--- src/rtl/egress_arbiter_pkg.sv ---
// Shared definitions for the egress arbiter: FSM encoding and default widths.
package egress_arbiter_pkg;
   localparam int DATA_WIDTH_DEF = 6;
   localparam int DEST_BIT_DEF   = 4;
   localparam int CNT_WIDTH_DEF  = 5;

   typedef enum logic [1:0] {
      ST_INIT   = 2'd0,
      ST_IDLE   = 2'd1,
      ST_ACTIVE = 2'd2
   } egress_state_t;
endpackage

--- src/rtl/egress_arbiter_counter.sv ---
// Wrap-around push counter for one destination FIFO.
module egress_arbiter_counter #(
   parameter int cnt_width = 5
) (
   input  logic                 clk,
   input  logic                 reset,
   input  logic                 inc,
   output logic [cnt_width-1:0] count
);

   always_ff @(posedge clk or posedge reset) begin
      if (reset)
         count <= '0;
      else if (inc)
         count <= count + 1'b1;
   end

endmodule

--- src/rtl/egress_arbiter.sv ---
// Drains VC0/VC1 with VC0 strict priority and routes each word to D0 or D1.
//
// state  | meaning
// INIT   | one cycle after reset release, no pops
// IDLE   | nothing in flight, both VC FIFOs empty (idle=1)
// ACTIVE | VC data pending or words in the pipeline
module egress_arbiter
   import egress_arbiter_pkg::*;
#(
   parameter int data_width = DATA_WIDTH_DEF,
   parameter int DEST_BIT   = DEST_BIT_DEF,
   parameter int cnt_width  = CNT_WIDTH_DEF
) (
   input  logic                  clk,
   input  logic                  reset,
   input  logic                  empty_fifo_VC0,
   input  logic                  empty_fifo_VC1,
   input  logic [data_width-1:0] data_out_VC0,
   input  logic [data_width-1:0] data_out_VC1,
   input  logic                  almost_full_fifo_D0,
   input  logic                  almost_full_fifo_D1,
   input  logic                  req,
   input  logic                  idx,
   output logic                  pop_VC0_fifo,
   output logic                  pop_VC1_fifo,
   output logic                  push_D0,
   output logic                  push_D1,
   output logic [data_width-1:0] data_out_D,
   output logic                  idle,
   output logic [cnt_width-1:0]  data_out_cnt,
   output logic                  valid_cnt
);

   egress_state_t         state, state_nxt;
   logic                  stall;
   logic                  pop_ok;
   logic                  valid1;
   logic                  src1;
   logic [data_width-1:0] word_sel;
   logic [cnt_width-1:0]  cnt_D0, cnt_D1;

   // Destination is unknown until the word is read, so either almost_full stalls both VCs.
   always_comb begin
      stall        = almost_full_fifo_D0 | almost_full_fifo_D1;
      pop_ok       = !reset && (state != ST_INIT) && !stall;
      pop_VC0_fifo = pop_ok && !empty_fifo_VC0;
      pop_VC1_fifo = pop_ok && empty_fifo_VC0 && !empty_fifo_VC1;
      word_sel     = src1 ? data_out_VC1 : data_out_VC0;
   end

   always_ff @(posedge clk or posedge reset) begin
      if (reset)
         state <= ST_INIT;
      else
         state <= state_nxt;
   end

   always_comb begin
      state_nxt = state;
      idle      = 1'b0;
      case (state)
         ST_INIT:   state_nxt = ST_IDLE;
         ST_IDLE: begin
            idle = 1'b1;
            if (!empty_fifo_VC0 || !empty_fifo_VC1)
               state_nxt = ST_ACTIVE;
         end
         ST_ACTIVE: begin
            if (empty_fifo_VC0 && empty_fifo_VC1 && !valid1 && !push_D0 && !push_D1)
               state_nxt = ST_IDLE;
         end
         default:   state_nxt = ST_INIT;
      endcase
   end

   always_ff @(posedge clk or posedge reset) begin
      if (reset) begin
         valid1     <= 1'b0;
         src1       <= 1'b0;
         push_D0    <= 1'b0;
         push_D1    <= 1'b0;
         data_out_D <= '0;
      end else begin
         valid1  <= pop_VC0_fifo | pop_VC1_fifo;
         src1    <= pop_VC1_fifo;
         push_D0 <= valid1 & !word_sel[DEST_BIT];
         push_D1 <= valid1 & word_sel[DEST_BIT];
         if (valid1)
            data_out_D <= word_sel;
      end
   end

   egress_arbiter_counter #(.cnt_width(cnt_width)) u_cnt_D0 (
      .clk   (clk),
      .reset (reset),
      .inc   (push_D0),
      .count (cnt_D0)
   );

   egress_arbiter_counter #(.cnt_width(cnt_width)) u_cnt_D1 (
      .clk   (clk),
      .reset (reset),
      .inc   (push_D1),
      .count (cnt_D1)
   );

   // Sampling the counters at the same edge they increment returns the pre-increment value.
   always_ff @(posedge clk or posedge reset) begin
      if (reset) begin
         data_out_cnt <= '0;
         valid_cnt    <= 1'b0;
      end else if (req) begin
         data_out_cnt <= idx ? cnt_D1 : cnt_D0;
         valid_cnt    <= 1'b1;
      end else begin
         valid_cnt    <= 1'b0;
      end
   end

endmodule

--- config.mk ---
export PLATFORM = ihp-sg13g2
export DESIGN_NAME = egress_arbiter
export DESIGN_NICKNAME = d
export VERILOG_FILES = /design/src/rtl/egress_arbiter_pkg.sv /design/src/rtl/egress_arbiter_counter.sv /design/src/rtl/egress_arbiter.sv
export SDC_FILE = /design/constraint.sdc
export NUM_CORES = 1
export LEC_CHECK = 0
export ABC_CLOCK_PERIOD_IN_PS = 1100
export BUFFER_PORTS_ARGS = -buffer_cell sg13g2_buf_2
export CAP_MARGIN = 25
export CORE_ASPECT_RATIO = 1.75
export CORE_UTILIZATION = 32
export CTS_CLUSTER_SIZE = 7
export DETAILED_ROUTE_END_ITERATION = 8
export PLACE_DENSITY = 0.61
export SLEW_MARGIN = 20
export SYNTH_ARGS = -nofsm -noshare
export SYNTH_HDL_FRONTEND = slang
export SYNTH_SLANG_ARGS = --single-unit
--- constraint.sdc ---
create_clock -name clk -period 1.1 [get_ports clk]
set_input_delay 0 -clock clk [delete_from_list [all_inputs] [get_ports clk]]
set_output_delay 0 -clock clk [all_outputs]
set_load 0.01 [all_outputs]
--- ihp-sg13g2_excerpts/config.mk ---
# From ihp-sg13g2/config.mk (excerpt)
# The design's config.mk overrides what is set with ?=.
export DONT_USE_CELLS += \
sg13g2_lgcp_1 \
sg13g2_sighold \
sg13g2_slgcp_1 \
sg13g2_dfrbp_2
export CORE_MARGIN ?= 17.5
export PLACE_DENSITY ?= 0.65
export MIN_ROUTING_LAYER    ?= Metal2
export MAX_ROUTING_LAYER    ?= Metal5
--- ihp-sg13g2_excerpts/tech.lef ---
# From ihp-sg13g2/lef/sg13g2_tech.lef (excerpt)
LAYER Metal2
  TYPE ROUTING ;
  DIRECTION VERTICAL ;
  PITCH 0.48 ;
  WIDTH 0.20 ;
END Metal2
LAYER Metal3
  TYPE ROUTING ;
  DIRECTION HORIZONTAL ;
  PITCH 0.42 ;
  WIDTH 0.20 ;
END Metal3
LAYER Metal4
  TYPE ROUTING ;
  DIRECTION VERTICAL ;
  PITCH 0.48 ;
  WIDTH 0.20 ;
END Metal4
LAYER Metal5
  TYPE ROUTING ;
  DIRECTION HORIZONTAL ;
  PITCH 0.42 ;
  WIDTH 0.20 ;
END Metal5
# From ihp-sg13g2/lef/sg13g2_stdcell.lef (excerpt)
SITE CoreSite
  CLASS CORE ;
  SIZE 0.48 BY 3.78 ;
END CoreSite
--- ihp-sg13g2_excerpts/setRC.tcl ---
# From ihp-sg13g2/setRC.tcl (excerpt)
# kohm/um and pF/um, for estimates until the routed wires are extracted.
set_layer_rc -layer Metal2 -resistance 2.53519E-03 -capacitance 1.69121E-04
set_layer_rc -layer Metal3 -resistance 1.54329E-03 -capacitance 1.82832E-04
set_layer_rc -layer Metal4 -resistance 6.31424E-04 -capacitance 1.66454E-04
set_layer_rc -layer Metal5 -resistance 6.84051E-04 -capacitance 8.57431E-05
set_wire_rc -signal -resistance 2.07259E-03 -capacitance 1.73072E-04
set_wire_rc -clock -resistance 2.48603E-03 -capacitance 1.44812E-04
--- ihp-sg13g2_excerpts/cells.lib ---
/* Excerpt of the cell library that the flow read, with its values unchanged. It holds, for a
   selection of cell families, the type with the most instances after synthesis. It also covers part
   of the worst setup path after synthesis. Some of that path's arcs have their delay table, in
   full. Where several tables fit an arc's edges, the slowest sets its delay; tables that set no
   delay on this path are left out. Other cells, attributes and tables are omitted. */
/* ihp-sg13g2/lib/sg13g2_stdcell_typ_1p20V_25C.lib */
library (sg13g2_stdcell_typ_1p20V_25C) {
  delay_model : table_lookup;
  capacitive_load_unit (1,pf);
  leakage_power_unit : "1pW";
  time_unit : "1ns";
  voltage_unit : "1V";
  nom_temperature : 25;
  nom_voltage : 1.2;
  operating_conditions (sg13g2_stdcell_typ_1p20V_25C) {
    process : 1;
    temperature : 25;
    voltage : 1.2;
  }
  lu_table_template (TIMING_DELAY_7x7ds1) {
    variable_1 : input_net_transition;
    variable_2 : total_output_net_capacitance;
  }
  cell (sg13g2_a21oi_1) {
    area : 9.072;
    cell_leakage_power : 114.477;
    pin (Y) {
      direction : "output";
      function : "!((A1*A2)+B1)";
    }
    pin (A1) {
      direction : "input";
      capacitance : 0.00301392;
      rise_capacitance : 0.00298592;
      fall_capacitance : 0.00304192;
    }
    pin (A2) {
      direction : "input";
      capacitance : 0.00304949;
      rise_capacitance : 0.00309582;
      fall_capacitance : 0.00300316;
    }
    pin (B1) {
      direction : "input";
      capacitance : 0.00287829;
      rise_capacitance : 0.0029488;
      fall_capacitance : 0.00280779;
    }
  }
  cell (sg13g2_dfrbpq_1) {
    area : 48.9888;
    cell_leakage_power : 510.516;
    pin (Q) {
      direction : "output";
      function : "IQ";
      timing () {
        related_pin : "CLK";
        timing_sense : non_unate;
        timing_type : rising_edge;
        cell_rise (TIMING_DELAY_7x7ds1) {
          index_1 ("0.0186, 0.0966, 0.174, 0.3294, 0.6408, 1.263, 2.5074");
          index_2 ("0.001, 0.0234, 0.039, 0.0648, 0.108, 0.18, 0.3");
          values ( \
            "0.156312, 0.221556, 0.264872, 0.336742, 0.456284, 0.655461, 0.98727", \
            "0.193883, 0.259702, 0.303134, 0.374646, 0.494267, 0.693571, 1.02603", \
            "0.219552, 0.28525, 0.328671, 0.400172, 0.519756, 0.718981, 1.05283", \
            "0.258003, 0.323679, 0.367198, 0.438686, 0.558207, 0.75734, 1.0894", \
            "0.313349, 0.378983, 0.422406, 0.494019, 0.613563, 0.812697, 1.14462", \
            "0.389671, 0.455303, 0.498808, 0.570266, 0.689911, 0.889149, 1.22102", \
            "0.492522, 0.55849, 0.601935, 0.673454, 0.793027, 0.992345, 1.32417" \
          );
        }
      }
    }
    pin (CLK) {
      direction : "input";
      capacitance : 0.00276968;
      rise_capacitance : 0.00296935;
      fall_capacitance : 0.00253673;
    }
    pin (D) {
      direction : "input";
      capacitance : 0.00141962;
      rise_capacitance : 0.00140953;
      fall_capacitance : 0.00142972;
    }
    pin (RESET_B) {
      direction : "input";
      capacitance : 0.00508666;
      rise_capacitance : 0.00509659;
      fall_capacitance : 0.00507838;
    }
    ff (IQ,IQN) {
      clear : "RESET_B'";
      clocked_on : "CLK";
      next_state : "D";
    }
  }
  cell (sg13g2_nand4_1) {
    area : 10.8864;
    pin (Y) {
      direction : "output";
      function : "!(A*B*C*D)";
      timing () {
        related_pin : "D";
        timing_sense : negative_unate;
        timing_type : combinational;
        cell_fall (TIMING_DELAY_7x7ds1) {
          index_1 ("0.0186, 0.0966, 0.174, 0.3294, 0.6408, 1.263, 2.5074");
          index_2 ("0.001, 0.0234, 0.039, 0.0648, 0.108, 0.18, 0.3");
          values ( \
            "0.0829563, 0.26089, 0.383439, 0.585524, 0.924268, 1.4886, 2.429", \
            "0.108794, 0.289985, 0.412895, 0.615797, 0.954387, 1.51909, 2.45905", \
            "0.1265, 0.313436, 0.436884, 0.639755, 0.978807, 1.54337, 2.48389", \
            "0.15249, 0.354015, 0.480567, 0.684932, 1.02435, 1.58912, 2.53059", \
            "0.187634, 0.422377, 0.557601, 0.77073, 1.11463, 1.68012, 2.62139", \
            "0.228723, 0.531543, 0.685669, 0.918641, 1.28188, 1.86062, 2.80524", \
            "0.284925, 0.693449, 0.885356, 1.15815, 1.56272, 2.18255, 3.1595" \
          );
        }
      }
    }
    pin (A) {
      direction : "input";
      capacitance : 0.00287103;
      rise_capacitance : 0.00290247;
      fall_capacitance : 0.00283958;
    }
    pin (B) {
      direction : "input";
      capacitance : 0.00301034;
      rise_capacitance : 0.00310698;
      fall_capacitance : 0.00291369;
    }
    pin (C) {
      direction : "input";
      capacitance : 0.00302907;
      rise_capacitance : 0.00313842;
      fall_capacitance : 0.00291972;
    }
    pin (D) {
      direction : "input";
      capacitance : 0.00299934;
      rise_capacitance : 0.00312127;
      fall_capacitance : 0.00287742;
    }
  }
  cell (sg13g2_nor2b_1) {
    area : 9.072;
    cell_leakage_power : 130.258;
    pin (Y) {
      direction : "output";
      function : "!(A+!B_N)";
    }
    pin (A) {
      direction : "input";
      capacitance : 0.00292348;
      rise_capacitance : 0.00299738;
      fall_capacitance : 0.00284958;
    }
    pin (B_N) {
      direction : "input";
      capacitance : 0.00226593;
      rise_capacitance : 0.00229613;
      fall_capacitance : 0.00223574;
    }
  }
  cell (sg13g2_xnor2_1) {
    area : 14.5152;
    cell_leakage_power : 194.767;
    pin (Y) {
      direction : "output";
      function : "!(A^B)";
      timing () {
        related_pin : "B";
        timing_sense : positive_unate;
        timing_type : combinational;
        when : "A";
        cell_fall (TIMING_DELAY_7x7ds1) {
          index_1 ("0.0186, 0.0966, 0.174, 0.3294, 0.6408, 1.263, 2.5074");
          index_2 ("0.001, 0.0234, 0.039, 0.0648, 0.108, 0.18, 0.3");
          values ( \
            "0.0719399, 0.16319, 0.226812, 0.332832, 0.510714, 0.807499, 1.30246", \
            "0.103958, 0.197621, 0.261463, 0.36738, 0.544958, 0.841922, 1.3369", \
            "0.124748, 0.219568, 0.283388, 0.389361, 0.566959, 0.863857, 1.35867", \
            "0.154555, 0.252014, 0.315671, 0.421833, 0.598694, 0.895938, 1.39053", \
            "0.19492, 0.296388, 0.360298, 0.466335, 0.643191, 0.939194, 1.43381", \
            "0.244924, 0.354675, 0.419307, 0.524735, 0.701758, 0.997893, 1.49123", \
            "0.304219, 0.432399, 0.497355, 0.60497, 0.782212, 1.07803, 1.5721" \
          );
        }
      }
    }
    pin (A) {
      direction : "input";
      capacitance : 0.00562179;
      rise_capacitance : 0.00565498;
      fall_capacitance : 0.0055886;
    }
    pin (B) {
      direction : "input";
      capacitance : 0.00508831;
      rise_capacitance : 0.00510961;
      fall_capacitance : 0.00506701;
    }
  }
}
-- Word-level counts from Yosys, hierarchy flattened
Index checks and enable logic that the tools add are counted.
Widths: inputs -> output; s select.
- add/subtract/negate cells: 2
- eq/ne operators: 4
- muxes and demuxes: 7
- bitwise logic cells: 4
- reductions and logical operators: 21
- operator list (cell ; count):
    $add 5x1->5 const B ; 2
    $logic_and 1x1->1 ; 9
    $logic_not 1->1 ; 8
    $mux 6 ; 1
    $pmux 2 s3 ; 1
    $mux 5 ; 1
    $mux 2 ; 2
    $ne 2x2->1 const B ; 2
    $and 1x1->1 ; 2
    $eq 2x1->1 const B ; 1
    $eq 2x2->1 const B ; 1
    $logic_not 2->1 ; 1
    $mux 1 ; 2
    $or 1x1->1 ; 2
    $reduce_and 2->1 ; 1
    $reduce_bool 2->1 ; 1
    $logic_or 1x1->1 ; 1
- register bits: 28
- input port bits: 20
- output and inout port bits: 17
- word-level logic and storage cells: 48

-- Depth between registers and ports, before layout
- depth after elaboration: 6
- depth in mapped cells: 4
- mapped depth without buffers: 3

-- Hierarchy
From an unflattened synthesis, not the netlist that was laid out.
- cell total of the unflattened synthesis: 114
- area total of the unflattened synthesis: 2170.0 sq um
- modules (own cells, without submodules) (module ; instances ; cells an instance ; area an instance (sq um) ; seq. area each (sq um)):
    egress_arbiter ; 1 ; 84 ; 1447.9 ; 881.8
    egress_arbiter_counter ; 2 ; 15 ; 361.1 ; 244.9

-- Least setup slack after synthesis
Ideal clock, no wire load.
- path kind: reg-to-reg
- start: register push_D1
- end: register u_cnt_D1.count[4]
- library setup time: 122 ps
- arrival time: 592 ps
- required time: 978 ps
- slack: 386 ps
- cell stages (with the launch flop): 4
- buffers on the path: 0
- clock period less this slack: 714 ps
- cell sequence: dfrbpq_1 and2_2 nand4_1 xnor2_1
- RTL lines (item ; line ; source):
    start: declaration ; egress_arbiter.sv:27 ; output logic push_D1,
    start signal: assignment ; egress_arbiter.sv:87 ; push_D1 <= valid1 & word_sel[DEST_BIT];
    end signal: assignment ; egress_arbiter_counter.sv:15 ; count <= count + 1'b1;
    end: declaration ; egress_arbiter_counter.sv:8 ; output logic [cnt_width-1:0] count

-- Worst setup path in the final report
- start: register state[1]
- end: register src1
- longest elaborated chain between the ends: 5
- RTL lines (item ; line ; source):
    start: declaration ; egress_arbiter.sv:34 ; egress_state_t state, state_nxt;
    start signal: assignment ; egress_arbiter.sv:55 ; state <= state_nxt;
    $reduce_bool 2->1 ; egress_arbiter.sv:45 ; pop_ok = !reset && (state != ST_INIT) && !stall;
    $logic_and 1x1->1 (2 in a row) ; egress_arbiter.sv:45 ;
    $logic_and 1x1->1 (2 in a row) ; egress_arbiter.sv:47 ; pop_VC1_fifo = pop_ok && empty_fifo_VC0 && !empty_fifo_VC1;
    end signal: assignment ; egress_arbiter.sv:85 ; src1 <= pop_VC1_fifo;
    end: declaration ; egress_arbiter.sv:38 ; logic src1;
No other way between the ends.
A chain may end at the register's enable or synchronous reset.

-- Use of the excerpt's cells after synthesis
- cells by type (library cell ; count ; area (sq um)):
    dfrbpq_1 ; 28 ; 1371.7
    a21oi_1 ; 22 ; 199.6
    nor2b_1 ; 12 ; 108.9
    xnor2_1 ; 6 ; 87.1
    nand4_1 ; 2 ; 21.8
    types not in the excerpt (14) ; 42 ; 379.2
    all cells ; 112 ; 2168.2

-- Slew, load and delay along the worst setup path after synthesis
Ideal clock, no wire load.
- path kind: reg-to-reg
- launch clock arrival: 0.0000 ns
- arc by arc (library cell ; pins ; transitions ; input slew (ns) ; fanout ; output load (pF) ; cell delay (ns)):
    dfrbpq_1 ; CLK -> Q ; rise -> rise ; 0.0000 ; 4 ; 0.0241 ; 0.2143
    and2_2 ; A -> X ; rise -> rise ; 0.1058 ; 4 ; 0.0145 ; 0.1448
    nand4_1 ; D -> Y ; rise -> fall ; 0.0501 ; 1 ; 0.0051 ; 0.1259
    xnor2_1 ; B -> Y ; fall -> fall ; 0.1010 ; 1 ; 0.0014 ; 0.1069
- arrival time: 0.5920 ns
- required time: 0.9778 ns
- slack: 0.3858 ns

==> results.md <==
* CP startpoint kind: flop
* Final Worst Setup Slack at 132 ps
* Hold Crit Class: in -> reg
* Distinct cell type count after synthesis at 19
* Metal3 wire length at 1.60 mm
* Root Buffer: buf_4
* Final period utilization at 0.880
* Global Route Usage Sum at 0.0422
* Post-layout min period at 968 ps
* Yosys top cell by area: dfrbpq_1
* Worst EP required at 1180 ps
* Max-slew violations at 0
* DR vias/cell at 5.43
* Hold WS at 24.9 ps
* CP max FO at 4
* Diode count at 0
* WP data arrival at 1050 ps
* Simple-gate share of the synthesized area at 0.158
* Die width at 97.2 um
* Max_cap viols at 0
* Clock tree sinks at 28
* Overall die height at 144 um
* Max incr delay on CP at 390 ps
* Yosys top cell area share at 0.633
* WL/cell at 23.4 um
* Total Power at 2.69 mW
* Critical path, cell by cell: o21ai_1, nor3_2, dlygate4sd3_1
* Fin util at 0.406
* Metal4 WL at 26 um
* Post-Syn Area at 0.00217 mm^2
* Dpl cells at 153
* Wire length on Metal2 at 2.15 mm
* Max VDD drop at 4.50 mV
* Slowest CP cell: dlygate4sd3_1
* First-pass GRT wire length at 6.10 mm
* Worst R2R Path Depth at 3
* CTS H-tree depth at 2
* Complex-gate fraction of the synthesized area at 0.106
* Multiplexer share of the synthesized area at 0.00837
* Die footprint at 0.0140 mm^2
* Initial core utilization at 0.331
* Ys Warns at 1
* # rows at 28
* Slew margin rel. at 0.917
* Area Overhead vs Synth at 22.7%
* Share of cells above drive strength 1 at 0.292
* Outcome: finished clean
* Final hold violation count at 0
* Clk slew on worst S/H paths at 50 ps
* Placed instance area at 0.00253 mm^2
* Taps Inserted at 0
* FMAX at 1030 MHz
* Core area at 0.00655 mm^2
* Hold depth at 3
* Final Skew at 3.91 ps
* Drt pass-1 iters at 4
* # port buffers at 36
* Slew of the pin with the lowest slew margin at 208 ps
* Synth Net Count at 132
* Largest net degree at the start of global routing at 9
* Setup TNS at 0 ps
* DR iter-0 viols at 80
* Max Used Layer: Metal4
* RSZ-0062 raised after global routing: false
* CP top delay family: buffers and inverters
* Syn avg cell area at 19.4 um^2
* Vias in the first global route at 940
* Final net count at 183
* Global placement routability congestion at 0.550
* Skew-Pair Late Insertion Delay at 190 ps
* Clock Tree Buf Depth at 2
* Layout Cells excl Fill at 161
* Largest cells by area after synthesis: dfrbpq_1 63%, a21oi_1 9.2%, nor2b_1 5.0%
* Cells after Synth at 112
* Leakage at 253 nW
* Dpl ws at 352 ps
* HPWL Detailed at 3.03 mm
* ANT nets after route at 0
* Final routed DRC violation total at 0
* Register area share after synthesis at 0.633
* CTS tree: built
* Total Routed Length at 3.77 mm
* Ports at 37
* Max-fanout violation count at 0
* Kind of critical path: reg -> reg
* Initial antenna violation count at 0
* Post-route cell area at 0.00266 mm^2
* PwrDens at 1010 mW/mm^2
* Num CTS Buffers at 5
* Main combinational cell family by area after synthesis: simple AND/OR/NAND/NOR gates
* Grt total ovfl at 0
* Finish-stage setup viols at 0
* Yosys reg bits at 28
* Routed via count at 875
* Worst setup EP type: flop
* Worst Path Buf+Inv at 1
* XOR/XNOR Fraction of Synth Area at 0.0669
* Crit path depth at 3
-- cell usage in the layout, fill, tap and decap left out, drive strengths merged --
cell type,Yosys,routed
o21ai,2,2
and2,3,3
xnor2,6,6
nand4,2,2
xor2,4,4
nor2b,12,12
nor4,1,1
nand3,2,2
a21oi,22,22
nor3,2,2
a21o,1,1
inv,5,5
buf,4,50
nand2,5,5
dlygate4sd3,0,3
dfrbpq,28,28
nor2,12,12
mux2,1,1
-- repair_timing --
item | CTS | global route
setup endpoints to repair | 0 | 1
endpoints found under the hold margin | 2 | 0
hold buffers | 3 | 0
setup buffers | 0 | 0
gates resized for setup | 0 | 1
-- synth_stat cells --
cell,instances
inv_1,5
and2_1,1
nor2b_1,12
a21oi_1,22
a21o_1,1
and2_2,2
buf_1,2
nand3_1,2
nor3_1,2
dfrbpq_1,28
buf_2,2
xnor2_1,6
nor4_2,1
nand4_1,2
nor2_1,12
xor2_1,4
mux2_1,1
o21ai_1,2
nand2_1,5
-- worst reg2reg max path: cells and delay by family (launching register included) --
kind | cells | stage delay (ps)
AO/OA/AOI/OAI | 1 | 190
AND/OR/NAND/NOR | 1 | 70
flip-flops | 1 | 210
buffers and inverters | 1 | 390
-- state kept, by name, summed over array words and instances (netlist names) --
name,cells
u_cnt_D0.count,5
state,2
src1,1
data_out_D,6
push_D1,1
valid1,1
valid_cnt,1
push_D0,1
data_out_cnt,5
u_cnt_D1.count,5
-- final timing paths --
path | from | end | slack [ps]
worst min-delay path | data_out_VC1[3] | data_out_D[3] | 20
worst max-delay path | state[1] | src1 | 130
max in group asynchronous | reset | src1 | 620
worst min register to register | u_cnt_D0.count[0] | u_cnt_D0.count[0] | 290
min in group asynchronous | reset | u_cnt_D0.count[2] | 180
worst max register to register | state[1] | src1 | 130
-- per-layer routing --
metal   track usage  vias to the layer above
Metal1            -                      494
Metal2        0.112                      373
Metal3       0.0636                        8
Metal4            0                        0
Metal5            0                        -
-- cell families after synthesis --
family,Yosys count
AND/OR/NAND/NOR,39
AO/OA/AOI/OAI,25
multiplexers,1
buffers and inverters,9
flip-flops,28
XOR/XNOR,10
-- power breakdown --
group | internal (mW) | switching (mW)
clock network | 0.168 | 0.196
registers | 1.75 | 0.142
logic | 0.236 | 0.195
-- area by class of cell --
cell class                 instances  area, um^2
fill                             426        3890
sequential                        28        1370
multi-input combinational         75         744
timing repair buffer              48         445
clock buffer                       5        72.6
inverter                           5        27.2
No activity file was read; power rests on OpenSTA's default activity.
